$ cat src/rtl/ps2_mouse_host_ctrl_pkg.sv
// ---------------------------------------------------------------------------
// ps2_mouse_host_ctrl_pkg
//   Shared constants and types for the host-side PS/2 mouse controller:
//   host command bytes, device reply bytes, host-controller FSM state
//   encoding and a small saturating-increment helper.
//   No ports (package).
// ---------------------------------------------------------------------------
package ps2_mouse_host_ctrl_pkg;

   // Host -> device commands
   localparam logic [7:0] PS2_CMD_RESET_CMD       = 8'hFF;
   localparam logic [7:0] PS2_CMD_SET_STREAM_MODE = 8'hEA;
   localparam logic [7:0] PS2_CMD_ENABLE_REPORT   = 8'hF4;

   // Device -> host replies
   localparam logic [7:0] PS2_RD_ACK    = 8'hFA;
   localparam logic [7:0] PS2_RD_PASS   = 8'hAA;
   localparam logic [7:0] PS2_RD_RESEND = 8'hFE;
   localparam logic [7:0] PS2_RD_ERROR  = 8'hFC;

   // Host-controller FSM states. The encoding is visible on the fsm_state
   // debug port, so keep it stable.
   typedef enum logic [3:0] {
      ST_SEND_RESET   = 4'd0,
      ST_WAIT_ACK_RST = 4'd1,
      ST_WAIT_BAT     = 4'd2,
      ST_WAIT_ID      = 4'd3,
      ST_SEND_STREAM  = 4'd4,
      ST_WAIT_ACK_STR = 4'd5,
      ST_SEND_ENABLE  = 4'd6,
      ST_WAIT_ACK_EN  = 4'd7,
      ST_PKT_B1       = 4'd8,
      ST_PKT_B2       = 4'd9,
      ST_PKT_B3       = 4'd10,
      ST_ERROR        = 4'd11
   } host_state_t;

   // 8-bit increment that sticks at 0xFF.
   function automatic logic [7:0] sat_inc8(input logic [7:0] v);
      return (v == 8'hFF) ? v : v + 8'd1;
   endfunction

endpackage

$ cat src/rtl/ps2_mouse_host_ctrl_resp_timer.sv
// ---------------------------------------------------------------------------
// ps2_mouse_host_ctrl_resp_timer
//   32-bit up-counter with synchronous clear and a terminal-count compare.
//   The count sticks at all-ones so a very long idle period cannot wrap
//   around and drop the expired indication.
// Ports
//   clk      in   1   system clock
//   rst      in   1   synchronous, active-high reset
//   clr      in   1   restart counting from zero on the next edge
//   limit    in  32   terminal count; expired while count >= limit
//   expired  out  1   count has reached limit
// ---------------------------------------------------------------------------
module ps2_mouse_host_ctrl_resp_timer (
   input  logic        clk,
   input  logic        rst,
   input  logic        clr,
   input  logic [31:0] limit,
   output logic        expired
);

   logic [31:0] count;

   always_ff @(posedge clk) begin
      if (rst || clr) begin
         count <= '0;
      end else if (count != '1) begin
         count <= count + 32'd1;
      end
   end

   assign expired = (count >= limit);

endmodule

$ cat src/rtl/ps2_mouse_host_ctrl.sv
// ---------------------------------------------------------------------------
// ps2_mouse_host_ctrl
//   Host-side PS/2 mouse controller sitting above the rx/tx PHY. Runs the
//   init handshake (reset, self-test, ID, stream mode, enable reporting),
//   then frames 3-byte movement packets into signed dx/dy and buttons.
//   Handles resend requests, init retries and response/byte-gap timeouts.
//
// Handshake to the PHY: tx_stb is a single-cycle write that is only issued
//   while tx_ready=1; the byte is considered accepted on that cycle and the
//   controller then waits for the tx_done pulse. rx_done is a single-cycle
//   qualifier for rx_data with no back-pressure.
//
// Ports
//   clk           in   1  system clock
//   rst           in   1  synchronous, active-high reset
//   reinit        in   1  pulse: abort and restart init, retry count cleared
//   tx_data       out  8  command byte to PHY
//   tx_stb        out  1  one-cycle write strobe to PHY
//   tx_ready      in   1  PHY can accept tx_stb
//   tx_done       in   1  PHY finished sending a byte
//   rx_data       in   8  received byte
//   rx_done       in   1  rx_data valid
//   init_done     out  1  init complete, streaming active
//   error         out  1  retries exhausted or 0xFC received
//   device_id     out  8  ID byte captured after self-test
//   packet_valid  out  1  pulse: dx/dy/buttons updated this cycle
//   buttons       out  3  {middle,right,left}
//   dx, dy        out  9  two's-complement movement {sign,byte}
//   x_ovf, y_ovf  out  1  overflow bits of last packet
//   sync_err_cnt  out  8  saturating count of discarded bytes/packets
//   fsm_state     out  4  current FSM state (debug)
// ---------------------------------------------------------------------------
module ps2_mouse_host_ctrl
   import ps2_mouse_host_ctrl_pkg::*;
#(
   parameter logic [31:0] RESP_TIMEOUT_CYCLES = 32'd1_000_000,
   parameter logic [31:0] BYTE_GAP_CYCLES     = 32'd100_000,
   parameter int          MAX_RETRIES         = 3
) (
   input  logic       clk,
   input  logic       rst,
   input  logic       reinit,
   output logic [7:0] tx_data,
   output logic       tx_stb,
   input  logic       tx_ready,
   input  logic       tx_done,
   input  logic [7:0] rx_data,
   input  logic       rx_done,
   output logic       init_done,
   output logic       error,
   output logic [7:0] device_id,
   output logic       packet_valid,
   output logic [2:0] buttons,
   output logic [8:0] dx,
   output logic [8:0] dy,
   output logic       x_ovf,
   output logic       y_ovf,
   output logic [7:0] sync_err_cnt,
   output logic [3:0] fsm_state
);

   localparam logic [7:0] MAX_RETRY_CNT = 8'(MAX_RETRIES);

   host_state_t state, state_nxt;
   logic        sent;        // strobe issued in the current SEND state
   logic        retry_req;   // init attempt failed this cycle
   logic [7:0]  retry_cnt;
   logic [31:0] timer_limit;
   logic        timer_clr;
   logic        timeout;
   logic        sync_inc;

   // First packet byte, held until the third byte completes the packet.
   logic [2:0]  hdr_btn;
   logic        hdr_xs, hdr_ys, hdr_xo, hdr_yo;
   logic [7:0]  b2_q;

   assign fsm_state = state;

   // ---------------- state register ----------------
   always_ff @(posedge clk) begin
      if (rst) begin
         state <= ST_SEND_RESET;
      end else begin
         state <= state_nxt;
      end
   end

   // ---------------- next-state logic ----------------
   // Priority: reinit, then rx_done, then timeout. Bytes arriving in a SEND
   // state are ignored because those states never look at rx_done.
   always_comb begin
      state_nxt = state;
      retry_req = 1'b0;
      if (reinit) begin
         state_nxt = ST_SEND_RESET;
      end else begin
         unique case (state)
            ST_SEND_RESET:  if (sent && tx_done) state_nxt = ST_WAIT_ACK_RST;
            ST_SEND_STREAM: if (sent && tx_done) state_nxt = ST_WAIT_ACK_STR;
            ST_SEND_ENABLE: if (sent && tx_done) state_nxt = ST_WAIT_ACK_EN;

            ST_WAIT_ACK_RST: begin
               if (rx_done) begin
                  if (rx_data == PS2_RD_ACK)         state_nxt = ST_WAIT_BAT;
                  else if (rx_data == PS2_RD_RESEND) state_nxt = ST_SEND_RESET;
                  else if (rx_data == PS2_RD_ERROR)  state_nxt = ST_ERROR;
                  else                               retry_req = 1'b1;
               end else if (timeout) begin
                  retry_req = 1'b1;
               end
            end

            ST_WAIT_ACK_STR: begin
               if (rx_done) begin
                  if (rx_data == PS2_RD_ACK)         state_nxt = ST_SEND_ENABLE;
                  else if (rx_data == PS2_RD_RESEND) state_nxt = ST_SEND_STREAM;
                  else if (rx_data == PS2_RD_ERROR)  state_nxt = ST_ERROR;
                  else                               retry_req = 1'b1;
               end else if (timeout) begin
                  retry_req = 1'b1;
               end
            end

            ST_WAIT_ACK_EN: begin
               if (rx_done) begin
                  if (rx_data == PS2_RD_ACK)         state_nxt = ST_PKT_B1;
                  else if (rx_data == PS2_RD_RESEND) state_nxt = ST_SEND_ENABLE;
                  else if (rx_data == PS2_RD_ERROR)  state_nxt = ST_ERROR;
                  else                               retry_req = 1'b1;
               end else if (timeout) begin
                  retry_req = 1'b1;
               end
            end

            ST_WAIT_BAT: begin
               if (rx_done) begin
                  if (rx_data == PS2_RD_PASS) state_nxt = ST_WAIT_ID;
                  else                        retry_req = 1'b1;
               end else if (timeout) begin
                  retry_req = 1'b1;
               end
            end

            ST_WAIT_ID: begin
               if (rx_done)      state_nxt = ST_SEND_STREAM;
               else if (timeout) retry_req = 1'b1;
            end

            // Bit 3 of a real first byte is always 1; anything else is
            // treated as lost framing and discarded in place.
            ST_PKT_B1: if (rx_done && rx_data[3]) state_nxt = ST_PKT_B2;

            ST_PKT_B2: begin
               if (rx_done)      state_nxt = ST_PKT_B3;
               else if (timeout) state_nxt = ST_PKT_B1;
            end

            ST_PKT_B3: begin
               if (rx_done || timeout) state_nxt = ST_PKT_B1;
            end

            ST_ERROR: state_nxt = ST_ERROR;

            default: state_nxt = ST_SEND_RESET;
         endcase

         if (retry_req) begin
            state_nxt = (retry_cnt == MAX_RETRY_CNT) ? ST_ERROR : ST_SEND_RESET;
         end
      end
   end

   // ---------------- output logic ----------------
   always_comb begin
      tx_data     = 8'h00;
      tx_stb      = 1'b0;
      timer_limit = RESP_TIMEOUT_CYCLES;
      error       = (state == ST_ERROR);
      unique case (state)
         ST_SEND_RESET: begin
            tx_data = PS2_CMD_RESET_CMD;
            tx_stb  = !sent && tx_ready;
         end
         ST_SEND_STREAM: begin
            tx_data = PS2_CMD_SET_STREAM_MODE;
            tx_stb  = !sent && tx_ready;
         end
         ST_SEND_ENABLE: begin
            tx_data = PS2_CMD_ENABLE_REPORT;
            tx_stb  = !sent && tx_ready;
         end
         ST_PKT_B2, ST_PKT_B3: timer_limit = BYTE_GAP_CYCLES;
         default: ;
      endcase
      // Keep the PHY interface quiet while reset is held.
      if (rst) begin
         tx_data = 8'h00;
         tx_stb  = 1'b0;
         error   = 1'b0;
      end
   end

   // ---------------- strobe tracking and retry counter ----------------
   always_ff @(posedge clk) begin
      if (rst || reinit || (state_nxt != state)) begin
         sent <= 1'b0;
      end else if (tx_stb) begin
         sent <= 1'b1;
      end
   end

   always_ff @(posedge clk) begin
      if (rst || reinit) begin
         retry_cnt <= 8'd0;
      end else if (retry_req && (retry_cnt != MAX_RETRY_CNT)) begin
         retry_cnt <= retry_cnt + 8'd1;
      end
   end

   // ---------------- response / byte-gap timer ----------------
   assign timer_clr = reinit || rx_done || (state_nxt != state);

   ps2_mouse_host_ctrl_resp_timer u_timer (
      .clk     (clk),
      .rst     (rst),
      .clr     (timer_clr),
      .limit   (timer_limit),
      .expired (timeout)
   );

   // ---------------- capture registers ----------------
   // A discarded byte in PKT_B1 and a dropped partial packet both count
   // as one sync error.
   assign sync_inc = !reinit &&
                     (((state == ST_PKT_B1) && rx_done && !rx_data[3]) ||
                      (((state == ST_PKT_B2) || (state == ST_PKT_B3)) && !rx_done && timeout));

   always_ff @(posedge clk) begin
      if (rst) begin
         init_done    <= 1'b0;
         device_id    <= 8'h00;
         packet_valid <= 1'b0;
         buttons      <= 3'b000;
         dx           <= 9'h000;
         dy           <= 9'h000;
         x_ovf        <= 1'b0;
         y_ovf        <= 1'b0;
         sync_err_cnt <= 8'h00;
         hdr_btn      <= 3'b000;
         hdr_xs       <= 1'b0;
         hdr_ys       <= 1'b0;
         hdr_xo       <= 1'b0;
         hdr_yo       <= 1'b0;
         b2_q         <= 8'h00;
      end else begin
         packet_valid <= 1'b0;

         if (sync_inc) begin
            sync_err_cnt <= sat_inc8(sync_err_cnt);
         end

         if (reinit || (state_nxt == ST_ERROR)) begin
            init_done <= 1'b0;
         end else if ((state == ST_WAIT_ACK_EN) && (state_nxt == ST_PKT_B1)) begin
            init_done <= 1'b1;
         end

         if (!reinit && rx_done) begin
            if (state == ST_WAIT_ID) begin
               device_id <= rx_data;
            end
            if ((state == ST_PKT_B1) && rx_data[3]) begin
               hdr_yo  <= rx_data[7];
               hdr_xo  <= rx_data[6];
               hdr_ys  <= rx_data[5];
               hdr_xs  <= rx_data[4];
               hdr_btn <= rx_data[2:0];
            end
            if (state == ST_PKT_B2) begin
               b2_q <= rx_data;
            end
            if (state == ST_PKT_B3) begin
               buttons      <= hdr_btn;
               x_ovf        <= hdr_xo;
               y_ovf        <= hdr_yo;
               dx           <= {hdr_xs, b2_q};
               dy           <= {hdr_ys, rx_data};
               packet_valid <= 1'b1;
            end
         end
      end
   end

endmodule

$ cat config.mk
export PLATFORM = asap7
export DESIGN_NAME = ps2_mouse_host_ctrl
export DESIGN_NICKNAME = d
export VERILOG_FILES = /design/src/rtl/ps2_mouse_host_ctrl_pkg.sv /design/src/rtl/ps2_mouse_host_ctrl_resp_timer.sv /design/src/rtl/ps2_mouse_host_ctrl.sv
export SDC_FILE = /design/constraint.sdc
export NUM_CORES = 1
export LEC_CHECK = 0
export CAP_MARGIN = 40
export CORE_MARGIN = 1.5
export CORE_UTILIZATION = 30
export CORNER = TC
export DETAILED_ROUTE_END_ITERATION = 8
export DONT_BUFFER_PORTS = 1
export GPL_TIMING_DRIVEN = 0
export PLACE_DENSITY = 0.55
export SYNTH_ARGS = -nofsm -noshare
export SYNTH_HDL_FRONTEND = slang
export SYNTH_SLANG_ARGS = --single-unit
$ cat constraint.sdc
# times in ps, capacitances in fF
create_clock -name clk -period 670 [get_ports clk]
set_input_delay 67 -clock clk [delete_from_list [all_inputs] [get_ports clk]]
set_output_delay 67 -clock clk [all_outputs]
set_load 0.5 [all_outputs]
==> Word level (Yosys, flattened, before mapping) <==
Cells that the tools add are included.
{ "word_totals": {"reg_bits": 101, "out_inout_bits": 55, "inputBits": 14} }
{ "classes": {"add_sub_neg": 3, "n_reduce_logical": 36, "n_eq_ne": 22, "n_mux": 42, "n_bitwise": 2, "n_lt_le_gt_ge": 1} }
{ "ops": {"columns": ["op", "n"], "rows": [
  ["$mux W4", 23],
  ["$pmux W4 S12", 1],
  ["$eq A8 B8 Y1 const B", 5],
  ["$add A32 B1 Y32 const B", 1],
  ["$ge A32 B20 Y1", 1],
  ["$ne A32 B32 Y1 const B", 1],
  ["$eq A4 B4 Y1 const B", 6],
  ["$pmux W8 S3", 1],
  ["$mux W20", 1],
  ["$add A8 B1 Y8 const B", 2],
  ["$eq A4 B3 Y1 const B", 4],
  ["$mux W1", 14],
  ["$logic_and A1 B1 Y1", 12],
  ["$reduce_and A2 Y1", 5],
  ["$logic_or A1 B1 Y1", 9],
  ["$eq A4 B2 Y1 const B", 2],
  ["$eq A8 B2 Y1 const B", 1],
  ["$mux W8", 1],
  ["$ne A8 B2 Y1 const B", 1],
  ["$reduce_or A2 Y1", 3],
  ["$reduce_or A3 Y1", 2],
  ["$eq A4 B1 Y1 const B", 1],
  ["$logic_not A1 Y1", 4],
  ["$logic_not A4 Y1", 1],
  ["other kinds (3)", 4]
]} }

==> Depth between registers and ports, before layout <==
Gate-level depths: netlist of run 1.
{ "depth": {"depth_word": 13, "ltp_mapped": 12, "depth_no_buf": 9} }

==> Cells and area by module <==
From an unflattened synthesis of run 1, not the netlist that was laid out.
{ "unflattened": {"cells_unflattened": 671, "hier_area_um2": 84.724} }
{ "modules_own_cells": {"columns": ["module", "cells_per_inst", "instances", "area_per_inst_um2"], "rows": [
  ["ps2_mouse_host_ctrl", 422, 1, 52.094],
  ["ps2_mouse_host_ctrl_resp_timer", 249, 1, 32.630]
]} }

==> Worst setup path after synthesis of run 1 <==
No wires, ideal clock.
{ "synth_path": {"path_type": "in2reg", "startpoint": "in rx_data[3]", "endpoint": "reg u_timer.count[23]", "setup_ps": 20.3, "slack_ps": 246.8, "t_arrival_ps": 402.8, "path_stages": 11, "t_required_ps": 649.7, "n_path_buf": 2, "cell_sequence": "BUFx3 > INVx2 > OR5x1 > OR2x2 > AO21x1 > AO222x2 > OR4x1 > AOI22x1 > AND5x2 > BUFx6f > AND3x1"} }
{ "synth_between": {"elab_chain_cells": 12, "elab_cells_between_ends": 32} }
{ "synth_lines": {"columns": ["item", "line", "rtl"], "rows": [
  ["start, declared", "ps2_mouse_host_ctrl.sv:47", "input logic [7:0] rx_data,"],
  ["$eq A8 B8 Y1", "ps2_mouse_host_ctrl.sv:107, ps2_mouse_host_ctrl.sv:118, ps2_mouse_host_ctrl.sv:129", null],
  ["$mux W1", "ps2_mouse_host_ctrl.sv:107, ps2_mouse_host_ctrl.sv:118, ps2_mouse_host_ctrl.sv:129", null],
  ["$mux W1", "ps2_mouse_host_ctrl.sv:117", "else if (rx_data == PS2_RD_RESEND) state_nxt = ST_SEND_STREAM;"],
  ["$mux W1", "ps2_mouse_host_ctrl.sv:116", "if (rx_data == PS2_RD_ACK) state_nxt = ST_SEND_ENABLE;"],
  ["$mux W1", "ps2_mouse_host_ctrl.sv:104", "if (rx_done) begin"],
  ["$pmux W1 S3", "ps2_mouse_host_ctrl.sv:98", "unique case (state)"],
  ["$mux W1", "ps2_mouse_host_ctrl.sv:95", "if (reinit) begin"],
  ["$mux W4 *", "ps2_mouse_host_ctrl.sv:168", "if (retry_req) begin"],
  ["$mux W4 *", "ps2_mouse_host_ctrl.sv:95", null],
  ["$ne A4 B4 Y1 *", "ps2_mouse_host_ctrl.sv:222", "assign timer_clr = reinit || rx_done || (state_nxt != state);"],
  ["$logic_or A1 B1 Y1 *", "ps2_mouse_host_ctrl.sv:222", null],
  ["$logic_or A1 B1 Y1 *", "ps2_mouse_host_ctrl_resp_timer.sv:24", "if (rst || clr) begin"],
  ["end signal, assigned", "ps2_mouse_host_ctrl_resp_timer.sv:27", "count <= count + 32'd1;"],
  ["end, declared", "ps2_mouse_host_ctrl_resp_timer.sv:21", "logic [31:0] count;"]
]} }
Every way passes the cells marked *; elsewhere a longest branch is shown, timed or not. The select of a mux whose other input is x is not followed.
A chain may end at the register's enable or synchronous reset.

==> Worst setup path after layout of run 1 <==
{ "layout_path": {"startpoint": "reg state[1] (netlist: fsm_state[1])", "endpoint": "reg u_timer.count[19]"} }
{ "layout_between": {"elab_chain_cells": 13, "elab_cells_between_ends": 49} }
{ "layout_lines": {"columns": ["item", "line", "rtl"], "rows": [
  ["start, declared", "ps2_mouse_host_ctrl.sv:64", "host_state_t state, state_nxt;"],
  ["start signal, assigned", "ps2_mouse_host_ctrl.sv:85", "state <= state_nxt;"],
  ["$eq A4 B4 Y1", "ps2_mouse_host_ctrl.sv:98, ps2_mouse_host_ctrl.sv:180", null],
  ["$reduce_or A2 Y1", "ps2_mouse_host_ctrl.sv:180", "unique case (state)"],
  ["$mux W20", "ps2_mouse_host_ctrl.sv:180", null],
  ["$ge A32 B20 Y1", "ps2_mouse_host_ctrl_resp_timer.sv:31", "assign expired = (count >= limit);"],
  ["$mux W1", null, null],
  ["$mux W1, on equally long branches", "ps2_mouse_host_ctrl.sv:104, ps2_mouse_host_ctrl.sv:137, ps2_mouse_host_ctrl.sv:146", null],
  ["$pmux W1 S3", "ps2_mouse_host_ctrl.sv:98", null],
  ["$mux W1", "ps2_mouse_host_ctrl.sv:95", null],
  ["$mux W4", "ps2_mouse_host_ctrl.sv:168", null],
  ["$mux W4", "ps2_mouse_host_ctrl.sv:95", null],
  ["$ne A4 B4 Y1 *", "ps2_mouse_host_ctrl.sv:222", null],
  ["$logic_or A1 B1 Y1 *", "ps2_mouse_host_ctrl.sv:222", null],
  ["$logic_or A1 B1 Y1 *", "ps2_mouse_host_ctrl_resp_timer.sv:24", null]
]} }
Marks and branches as above.

==> run_results.csv, run 1 <==
group,metric,value,unit
floorplan,fp.dieH,18.7,µm
global_routing,grt-ovfl-total,0,
power,p_int,0.215,mW
logic_synthesis,synth-seq-area-share,39.7,%
job,max_cap_viol_count,0,
cells_and_area,nets,603,
sta,holdWs,6.84,ps
floorplan,rows,57,
power,p_per_area,3700,mW/mm²
power,power_frac_comb,3.9,%
route,routed_wl,1620,µm
power,p_leak,77.0,nW
logic_synthesis,synth_fp_nets,592,
floorplan,core_area,241,µm²
route,vias,5141,
worst_setup_path,crit_chain,"BUFx6f > XNOR2x1 > OR3x1 > OA211x2 > AO21x1 > OA21x2 > OA211x2 > AOI22x1 > AND5x2 > BUFx3 > AND2x2",
power,clkPwrFrac,36.5,%
logic_synthesis,synth_comb_area_leader,"simple AND/OR/NAND/NOR gates",
clock_tree,clkTransAtPathRegs,36,ps
sta,max_freq,2.19,GHz
worst_setup_path,endpoint_kind,"flop",
logic_synthesis,synth-adder-area-share,0,%
clock_tree,clock-sinks,101,
power,p_sw_share,27.6,%
clock_tree,postCtsSetupRepairBufs,0,
cells_and_area,stdcell_area,80.4,µm²
clock_tree,holdBufCountCts,0,
cells_and_area,fillCellCount,1113,
route,drc,0,
power,p_switching,0.0820,mW
global_routing,grt_pass1_wl,2460,µm
clock_tree,numCtsBuffers,9,
route,routed_via_density,7.26,
sta,drv_slew,0,
sta,hold_viol_final,0,
worst_setup_path,cp_data_arrival_time,513,ps
worst_setup_path,start_kind,"flop",
logic_synthesis,syn_area_per_cell,0.128,µm²
outcome,status,"completed",
cells_and_area,diodes,0,
place,io_buffer_count,0,
cells_and_area,drive_gt1_share,33.7,%
floorplan,initial_core_util,30.8,%
sta,final.setup.tns,0,ps
cells_and_area,regArea,29.5,µm²
logic_synthesis,async_reset_ff_share,0,%
logic_synthesis,synth_ff_type,"DFFHQNx1",
place,placed_area,77.5,µm²
worst_setup_path,slowest_delay,63,ps
hold_path,hold_path.class,"primary input to flop",
sta,skew,7.26,ps
sta,finalCritPeriodShare,68.1,%
clock_tree,ctsResizeCount,0,
worst_setup_path,cp_common_cell,"OA211x2",
clock_tree,ctsRootBufferMaster,"BUFx4",
route,dr.pass1.iters,4,
logic_synthesis,yosysWarnings,1,
global_routing,grt_max_degree,22,
clock_tree,clock_latency,71,ps
clock_tree,cts_max_level,3,
logic_synthesis,synth-seq-cells,101,
worst_setup_path,required,727,ps
sta,relSlewSlack,80.7,%
place,place_congestion,0.543,
clock_tree,clk_path_buf_depth,2,
floorplan,die_w,18.7,µm
logic_synthesis,synth-xor-area-share,4.34,%
cells_and_area,final_cell_mix,"DFFHQNx1 (101), NAND2x1 (64), OA211x2 (56), INVx1 (55), AND3x1 (38)",
route,ant_nets,0,
place,hpwlAfterDp,1250,µm
worst_setup_path,crit_slowest_cell,"DFFHQNx1",
global_routing,grt_pass1_vias,4733,
sta,rsz0062_at_grt,"false",
route,wire_per_inst,2.29,µm
logic_synthesis,synth_compound_area_share,16.1,%
logic_synthesis,yosys.area_share.simple,32.3,%
sta,fin_crit,456,ps
floorplan,die_area,351,µm²
sta,worst_pin_slew,61.8,ps
cells_and_area,area.growth.synth_to_final,8.34,%
cells_and_area,final_common_cell,"DFFHQNx1",
worst_setup_path,path_max_fanout,10,
logic_synthesis,synth.cell_area,74.2,µm²
sta,setup_viol,0,
cells_and_area,multi_input_area,39.1,µm²
power,ir_drop,1400,µV
route,drtIter0Drc,104,
worst_setup_path,criticalPathCategory,"flop to flop",
power,sequentialPowerShare,59.6,%
global_routing,grt_usage,5.52,%
clock_tree,cts_tree,"built",
logic_synthesis,syn_inst,578,
logic_synthesis,synth.distinct_cells,35,
floorplan,ioPinCount,69,
==> worst max-delay path, delay by kind of cell (launching register included) <==
kind                      cells  cell delay, ps
xor gates and xnor gates      1              24
DFF                           1              63
AOI/OAI and AO/OA             5             175
and+or+nand+nor               3             116
buffers and inverters         2              62
==> area by class of cell <==
class	count	area share [%]
clock inverter	7	2.41
buffer	36	3.61
sequential	101	36.7
clock buffer	9	1.14
multi-input combinational	381	48.7
inverter	60	3.36
tap	114	4.14
==> power by group through the flow <==
stage	Combinational, mW	Sequential, mW	Clock [mW]
after CTS	0.0116	0.177	0.111
after global placement	0.0115	0.185	0
final	0.0116	0.177	0.109
after floorplan	0.00966	0.185	0
after global routing	0.0121	0.177	0.116
after detailed placement	0.0116	0.185	0
==> cells in the mapped netlist, drive strengths merged (16+ instances only) <==
| library cell | count | area (µm²) |
|---|---|---|
| AND2 | 31 | 2.71 |
| AND3 | 39 | 3.43 |
| AND4 | 18 | 1.84 |
| BUF | 36 | 2.90 |
| DFFHQN | 101 | 29.5 |
| INV | 60 | 2.70 |
| NAND2 | 65 | 5.74 |
| OA211 | 56 | 6.53 |
| OAI21 | 16 | 1.87 |
| OR2 | 26 | 2.27 |
| OR3 | 34 | 2.97 |
| OR4 | 17 | 1.74 |
==> layer usage <==
layer | vias to the layer above | track usage [%] | share of wire, % | wire, µm
M4 | 48 | 2.52 | 10 | 165
M1 | 2029 | - | - | -
M3 | 279 | 11.6 | 49 | 793
M7 | - | 0 | 0 | 0
M6 | 0 | 0 | 0 | 0
M5 | 0 | 1.28 | 3.2 | 52
M2 | 2785 | 11.4 | 38 | 613
==> cells by family after synthesis <==
kind of cell	after synthesis
simple gates	257
flops	101
compound gates	104
buf+inv	96
xor+xnor	20
==> sequential cells by signal, summed over array words and instances (netlist names), 3 cells and up <==
register,cells
dy,9
sync_err_cnt,8
dx,9
buttons,3
hdr_btn,3
device_id,8
b2_q,8
u_timer.count,32
retry_cnt,8
fsm_state,4
==> stage by stage <==
stage	utilization, %	total power [mW]	instances	setup WS (ps)
after floorplan	-	0.195	578	247
after global placement	32.2	0.197	692	212
after detailed placement	32.2	0.197	692	212
after CTS	33.3	0.300	708	218
after global routing	33.3	0.305	708	203
final	33.3	0.297	708	214
==> final timing paths <==
check,from,to,slack [ps],cells past startpoint
hold / removal,rx_data[1],b2_q[1]$_SDFFE_PP0P_,7,1
hold reg to reg,sync_err_cnt[7]$_SDFFE_PP0P_,sync_err_cnt[7]$_SDFFE_PP0P_,58,1
setup reg to reg,fsm_state[1]$_SDFF_PP0_,u_timer.count[19]$_SDFFE_PP0P_,214,11
setup / recovery,fsm_state[1]$_SDFF_PP0_,u_timer.count[19]$_SDFFE_PP0P_,214,11
Power figures use the tool's default switching activity.
==> run 2: changes to the inputs <==
--- a/config.mk
+++ b/config.mk
@@ -5,6 +5,7 @@
 export SDC_FILE = /design/constraint.sdc
 export NUM_CORES = 1
 export LEC_CHECK = 0
+export ABC_AREA = 1
 export CAP_MARGIN = 40
 export CORE_MARGIN = 1.5
 export CORE_UTILIZATION = 30
==> constraint.sdc (replaced) <==
# times in ps, capacitances in fF
create_clock -name clk -period 420 [get_ports clk]
set_input_delay 42 -clock clk [delete_from_list [all_inputs] [get_ports clk]]
set_output_delay 42 -clock clk [all_outputs]
set_load 0.5 [all_outputs]
==> run_results.csv, run 2 <==
group,metric,value,unit
outcome,violations,"negative setup slack",
hold_path,min_to,"hdr_btn[2]$_SDFFE_PP0P_",
cells_and_area,final_cell_mix,"INVx1 (111), DFFHQNx1 (100), NAND2x1 (84), NOR2x1 (65)",
worst_setup_path,r2r-end,"u_timer.count[17]$_SDFFE_PP0P_",
worst_setup_path,path_max_fanout,6,
global_routing,grt_max_degree,16,
clock_tree,cts_max_level,3,
sta,hold_viol_final,0,
logic_synthesis,syn_inst,690,
place,place_congestion,0.518,
hold_path,hold_path.class,"primary input to flop",
clock_tree,clkTransAtPathRegs,32,ps
floorplan,core_area,282,µm²
route,wire_per_inst,1.86,µm
route,drtIter0Drc,86,
logic_synthesis,async_reset_ff_share,0,%
sta,fin_crit,436,ps
clock_tree,clock_latency,67,ps
clock_tree,numCtsBuffers,9,
place,dp_cells,814,
worst_setup_path,cp_data_arrival_time,500,ps
clock_tree,cts_tree,"built",
logic_synthesis,syn_area_per_cell,0.124,µm²
floorplan,die_area,396,µm²
hold_path,holdCritStartpoint,"rx_data[2]",
logic_synthesis,synth_fp_nets,704,
place,post-place-ws,-37.1,ps
power,p_per_area,4970,mW/mm²
sta,rsz0062_at_grt,"true",
worst_setup_path,endpoint_kind,"flop",
cells_and_area,drive_gt1_share,37.4,%
logic_synthesis,synth-seq-cells,101,
route,routed_wl,1660,µm
clock_tree,ctsRootBufferMaster,"BUFx4",
global_routing,busiest_layer,"M2",
logic_synthesis,synth_ff_type,"DFFHQNx1",
route,ant_nets,0,
worst_setup_path,start_kind,"flop",
worst_setup_path,required,483,ps
clock_tree,clk_path_buf_depth,2,
cells_and_area,final_cells,895,
global_routing,use_m4,1.99,%
floorplan,fp.dieH,19.9,µm
logic_synthesis,synth_top_area_share,34.3,%
clock_tree,clock-sinks,101,
worst_setup_path,r2r_slack,-16,ps
place,io_buffer_count,0,
logic_synthesis,yosys.cell_count.top_type,"INVx1",
cells_and_area,nets,780,
cells_and_area,area.growth.synth_to_final,13.7,%
place,hpwlAfterDp,1230,µm
power,power,0.485,mW
logic_synthesis,synth.distinct_cells,35,
sta,fin_ws,-16.4,ps
job,max_cap_viol_count,0,
global_routing,grt_util_m3,9.51,%
worst_setup_path,criticalPathCategory,"flop to flop",
cells_and_area,diodes,0,
sta,skew,4.78,ps
route,vias,5565,
global_routing,grt-ovfl-total,0,
floorplan,die_w,19.9,µm
sta,worst_pin_slew,92.6,ps
place,placed_area,89.4,µm²
cells_and_area,final_common_cell,"INVx1",
power,ir_drop,1830,µV
sta,relSlewSlack,71.1,%
sta,setup_viol,32,
outcome,status,"complete, but fails checks",
cells_and_area,top_regs,"u_timer.count (32), dx (9), dy (9)",
cells_and_area,largest_register,"u_timer.count",
logic_synthesis,synth-seq-area-share,34.3,%
power,p_leak,101,nW
logic_synthesis,synth_area_leader_cell,"DFFHQNx1",
cells_and_area,stdcell_area,97.6,µm²
floorplan,ioPinCount,69,
global_routing,grt_pass1_vias,4968,
hold_path,whs_path_depth,2,
route,dr.pass1.iters,4,
sta,max_freq,2.29,GHz
global_routing,grt_use_m2,12.1,%
sta,final.setup.tns,-389,ps
worst_setup_path,rr_startpoint,"fsm_state[1]$_SDFF_PP0_",
sta,drv_slew,0,
floorplan,initial_core_util,30.4,%
global_routing,grt_usage,5.09,%
logic_synthesis,yosysWarnings,1,
logic_synthesis,synthTopCellsByCount,"INVx1 (111), DFFHQNx1 (101), NAND2x1 (87), NOR2x1 (65), OA211x2 (41)",
route,routed_via_density,6.22,
worst_setup_path,r2r_cells,16,
sta,finalCritPeriodShare,104,%
logic_synthesis,synth.cell_area,85.8,µm²
floorplan,rows,62,
cells_and_area,largest_reg_flops,32,
logic_synthesis,yosys-top-cells-area,"DFFHQNx1 (34%), NAND2x1 (8.9%), NOR2x1 (6.6%)",
global_routing,grt_pass1_wl,2580,µm
route,drc,0,
-- run 2: timing repair --
item / in CTS / in global routing
cloned: 4 / 0
setup buffers: 29 / 15
pin swaps: 18 / 15
resized for setup: 12 / 4
endpoints found under the hold margin: 21 / 0
endpoints found under the setup margin: 32 / 33
hold buffers: 18 / 0
-- run 2: critical path, cell delays in order, from the launching register on --
cell      delay [ps]
DFFHQNx1          58
BUFx6f            26
XOR2x2            44
NAND2x2           21
AOI21x1           21
NOR3x1            20
AOI21x1           22
OAI21x1           20
BUFx3             24
NAND3x1           13
AOI21x1           18
XOR2x2            39
NOR2x2            15
NAND3x2           23
BUFx6f            28
BUFx12f           20
NOR2x2             9
-- run 2: through the flow --
step / util [%] / hold WS (ps)
final: 34.6 / 5.22
after global routing: 34.6 / 0.566
after CTS: 34.1 / 3.16
after detailed placement: 31.7 / 53.4
after global placement: 31.7 / 53.5
after floorplan: - / 52.1
-- run 2: worst max path at each step --
stage,from,end,slack (ps),depth (start not counted)
final,fsm_state[1]$_SDFF_PP0_,u_timer.count[17]$_SDFFE_PP0P_,-16,16
after global routing,fsm_state[1]$_SDFF_PP0_,u_timer.count[17]$_SDFFE_PP0P_,-35,18
after CTS,fsm_state[3]$_SDFF_PP0_,u_timer.count[16]$_SDFFE_PP0P_,-18,19
after detailed placement,u_timer.count[0]$_SDFFE_PP0P_,u_timer.count[17]$_SDFFE_PP0P_,-37,17
after global placement,u_timer.count[0]$_SDFFE_PP0P_,u_timer.count[22]$_SDFFE_PP0P_,-35,17
after floorplan,u_timer.count[0]$_SDFFE_PP0P_,u_timer.count[10]$_SDFFE_PP0P_,-2,17
-- run 2: area by class of cell --
type / instances / area, µm²
fill: 1337 / 184
multi-input combinational: 440 / 47.9
sequential: 101 / 29.5
timing repair buffer: 64 / 5.86
inverter: 118 / 5.53
tap: 124 / 3.62
buffer: 31 / 3.19
clock buffer: 15 / 1.81
clock inverter: 1 / 0.117
timing repair inverter: 1 / 0.0875
-- run 2: per-layer routing --
layer  vias to the layer above  wire length (µm)
M1                        2325                 -
M2                        3007               720
M3                         195               755
M4                          38               144
M5                           0                42
M6                           0                 0
M7                           -                 0
-- run 2: cells by family after synthesis --
| group | synth area share (%) |
|---|---|
| xor+xnor | 5.61 |
| simple gates | 34.5 |
| buf+inv | 10.1 |
| compound gates | 15.5 |
| flops | 34.3 |
-- run 2: power by group --
part           leakage (nW)  internal (mW)  switching (mW)  total (mW)
registers              22.1          0.283        0.000198       0.283
clock network          2.42         0.0797          0.0951       0.175
logic                  76.1         0.0109          0.0161      0.0270
==> run 3: changes to the inputs <==
--- a/config.mk
+++ b/config.mk
@@ -7,12 +7,11 @@
 export LEC_CHECK = 0
 export ABC_AREA = 1
 export CAP_MARGIN = 40
-export CORE_MARGIN = 1.5
 export CORE_UTILIZATION = 30
 export CORNER = TC
 export DETAILED_ROUTE_END_ITERATION = 8
 export DONT_BUFFER_PORTS = 1
-export GPL_TIMING_DRIVEN = 0
+export GPL_TIMING_DRIVEN = 1
 export PLACE_DENSITY = 0.55
 export SYNTH_ARGS = -nofsm -noshare
 export SYNTH_HDL_FRONTEND = slang
==> run_results.csv, run 3 (synthesis gave the netlist of run 2 again) <==
group,metric,value,unit
worst_setup_path,cp_common_cell,"AOI21x1",
outcome,status,"complete, but fails checks",
worst_setup_path,start_kind,"flop",
power,ir_drop,1460,µV
cells_and_area,drive_gt1_share,35.6,%
worst_setup_path,required,485,ps
route,ant_nets,0,
cells_and_area,fillCellCount,1340,
worst_setup_path,slowest_delay,80,ps
global_routing,grt-ovfl-total,0,
sta,worst_pin_slew,145,ps
route,routed_via_density,6.17,
global_routing,grt_max_degree,56,
hold_path,hold_path.class,"primary input to flop",
worst_setup_path,endpoint_kind,"flop",
clock_tree,clkTransAtPathRegs,33,ps
worst_setup_path,criticalPathCategory,"flop to flop",
cells_and_area,largest_reg_flops,32,
clock_tree,ctsRootBufferMaster,"BUFx4",
global_routing,grt_use_m2,13.0,%
cells_and_area,final_cell_mix,"INVx1 (111), DFFHQNx1 (99), NAND2x1 (87), NOR2x1 (64), BUFx3 (44)",
power,p_leak,97.0,nW
sta,rsz0062_at_grt,"true",
route,wl_m4,127,µm
sta,holdWs,4.92,ps
clock_tree,clock_latency,68,ps
global_routing,grt_pass1_wl,2480,µm
floorplan,rows,62,
cells_and_area,area.growth.synth_to_final,11.5,%
worst_setup_path,cp_data_arrival_time,487,ps
floorplan,ioPinCount,69,
sta,drv_slew,0,
job,max_cap_viol_count,0,
cells_and_area,largest_register,"u_timer.count",
clock_tree,numCtsBuffers,9,
clock_tree,cts_tree,"built",
floorplan,core_area,282,µm²
floorplan,fp.dieH,18.9,µm
sta,max_freq,2.37,GHz
place,io_buffer_count,0,
place,hpwlAfterDp,1160,µm
place,placed_area,91.0,µm²
route,m2_length,689,µm
worst_setup_path,crit_slowest_cell,"DFFHQNx2",
clock_tree,clk_path_buf_depth,2,
sta,setup_viol,6,
sta,hold_viol_final,0,
global_routing,busiest_layer,"M2",
floorplan,die_w,18.9,µm
sta,relSlewSlack,54.7,%
sta,finalCritPeriodShare,101,%
worst_setup_path,crit_chain,"XOR2x2 > NAND2x2 > BUFx6f > AOI21x1 > NOR2x1 > NOR2x1 > OAI21x1 > NAND2x1 > AOI21x1 > AOI21x1 > NAND2x2 > OAI21x1 > NOR2x2 > NAND3x2 > BUFx6f > NOR2x2",
sta,skew,5.93,ps
cells_and_area,stdcell_area,95.6,µm²
outcome,violations,"negative setup slack",
sta,fin_ws,-2.81,ps
cells_and_area,top_regs,"u_timer.count (32), dx (9), dy (9)",
power,p_per_area,5090,mW/mm²
route,vias,5407,
clock_tree,cts_max_level,3,
route,routed_wl,1540,µm
cells_and_area,diodes,0,
route,dr.pass1.iters,4,
global_routing,grt_util_m3,9.67,%
route,drc,0,
cells_and_area,nets,761,
route,m3_length,678,µm
cells_and_area,final_common_cell,"INVx1",
sta,fin_crit,423,ps
global_routing,grt_usage,5.35,%
route,wire_per_inst,1.76,µm
floorplan,die_area,358,µm²
global_routing,use_m4,1.99,%
worst_setup_path,path_max_fanout,9,
floorplan,initial_core_util,30.4,%
route,drtIter0Drc,85,
place,place_congestion,0.533,
global_routing,grt_pass1_vias,4908,
clock_tree,clock-sinks,101,
==> run 3: changes by cell type in the layout (fill, tap and decap cells not counted), sizes merged <==
cell	change
BUF	-22
CKINVDC	+1
INV	+2
==> run 3: per-stage QoR <==
stage	total power [mW]	std cells	setup slack, ps	utilization (%)	TNS, ps
finish	0.486	876	-2.81	33.9	-10.6
global route	0.500	876	-19.4	33.9	-470
CTS	0.490	870	-4.40	33.7	-43.1
detailed placement	0.313	831	-3.56	32.3	-37.3
global placement	0.313	831	-1.49	32.3	-8.04
floorplan	0.314	690	-1.70	-	-34.0
==> run 3: final timing paths <==
check,slack (ps),depth (start not counted),to,start
setup / recovery,-3,16,u_timer.count[28]$_SDFFE_PP0P_,fsm_state[0]$_SDFF_PP0_
hold / removal,5,2,retry_cnt[0]$_SDFFE_PP0P_,reinit
setup reg to reg,-3,16,u_timer.count[28]$_SDFFE_PP0P_,fsm_state[0]$_SDFF_PP0_
hold reg to reg,60,1,sync_err_cnt[3]$_SDFFE_PP0P_,sync_err_cnt[3]$_SDFFE_PP0P_
==> run 3: layout make-up <==
cell class | count | area [µm²] | area share [%]
clock buffers | 11 | 1.56 | 1.63
clock inverters | 5 | 0.656 | 0.686
inverters | 118 | 5.50 | 5.75
multi-input cells | 440 | 47.8 | 50.0
flip-flops and latches | 101 | 29.5 | 30.8
well taps | 124 | 3.62 | 3.78
repair buffers | 77 | 7.03 | 7.35
==> run 3: worst max-delay path, delay by kind of cell (launching register included) <==
kind	cells	cell delay [ps]
buf+inv	2	58
flops	1	80
xor+xnor	1	48
compound gates	5	90
simple gates	8	137
==> run 3: where the power goes <==
part | total [mW] | switching (mW) | leakage, nW | internal [mW]
sequential | 0.283 | 0.000241 | 22.2 | 0.282
clock | 0.182 | 0.104 | 2.62 | 0.0789
combinational | 0.0210 | 0.0138 | 72.2 | 0.00716
==> run 3: repair_timing <==
| item | CTS | global route |
|---|---|---|
| pin swaps | 1 | 0 |
| hold buffers | 21 | 3 |
| endpoints found under the setup margin | 24 | 32 |
| gates cloned | 0 | 0 |
| setup buffers | 2 | 3 |
| hold endpoints to repair | 22 | 3 |
| resized for setup | 3 | 2 |
==> run 3: per-layer routing <==
layer,share of wire [%],up-vias
M1,-,2287
M2,45,2895
M3,44,185
M4,8.3,40
M5,2.8,0
M6,0,0
M7,0,-
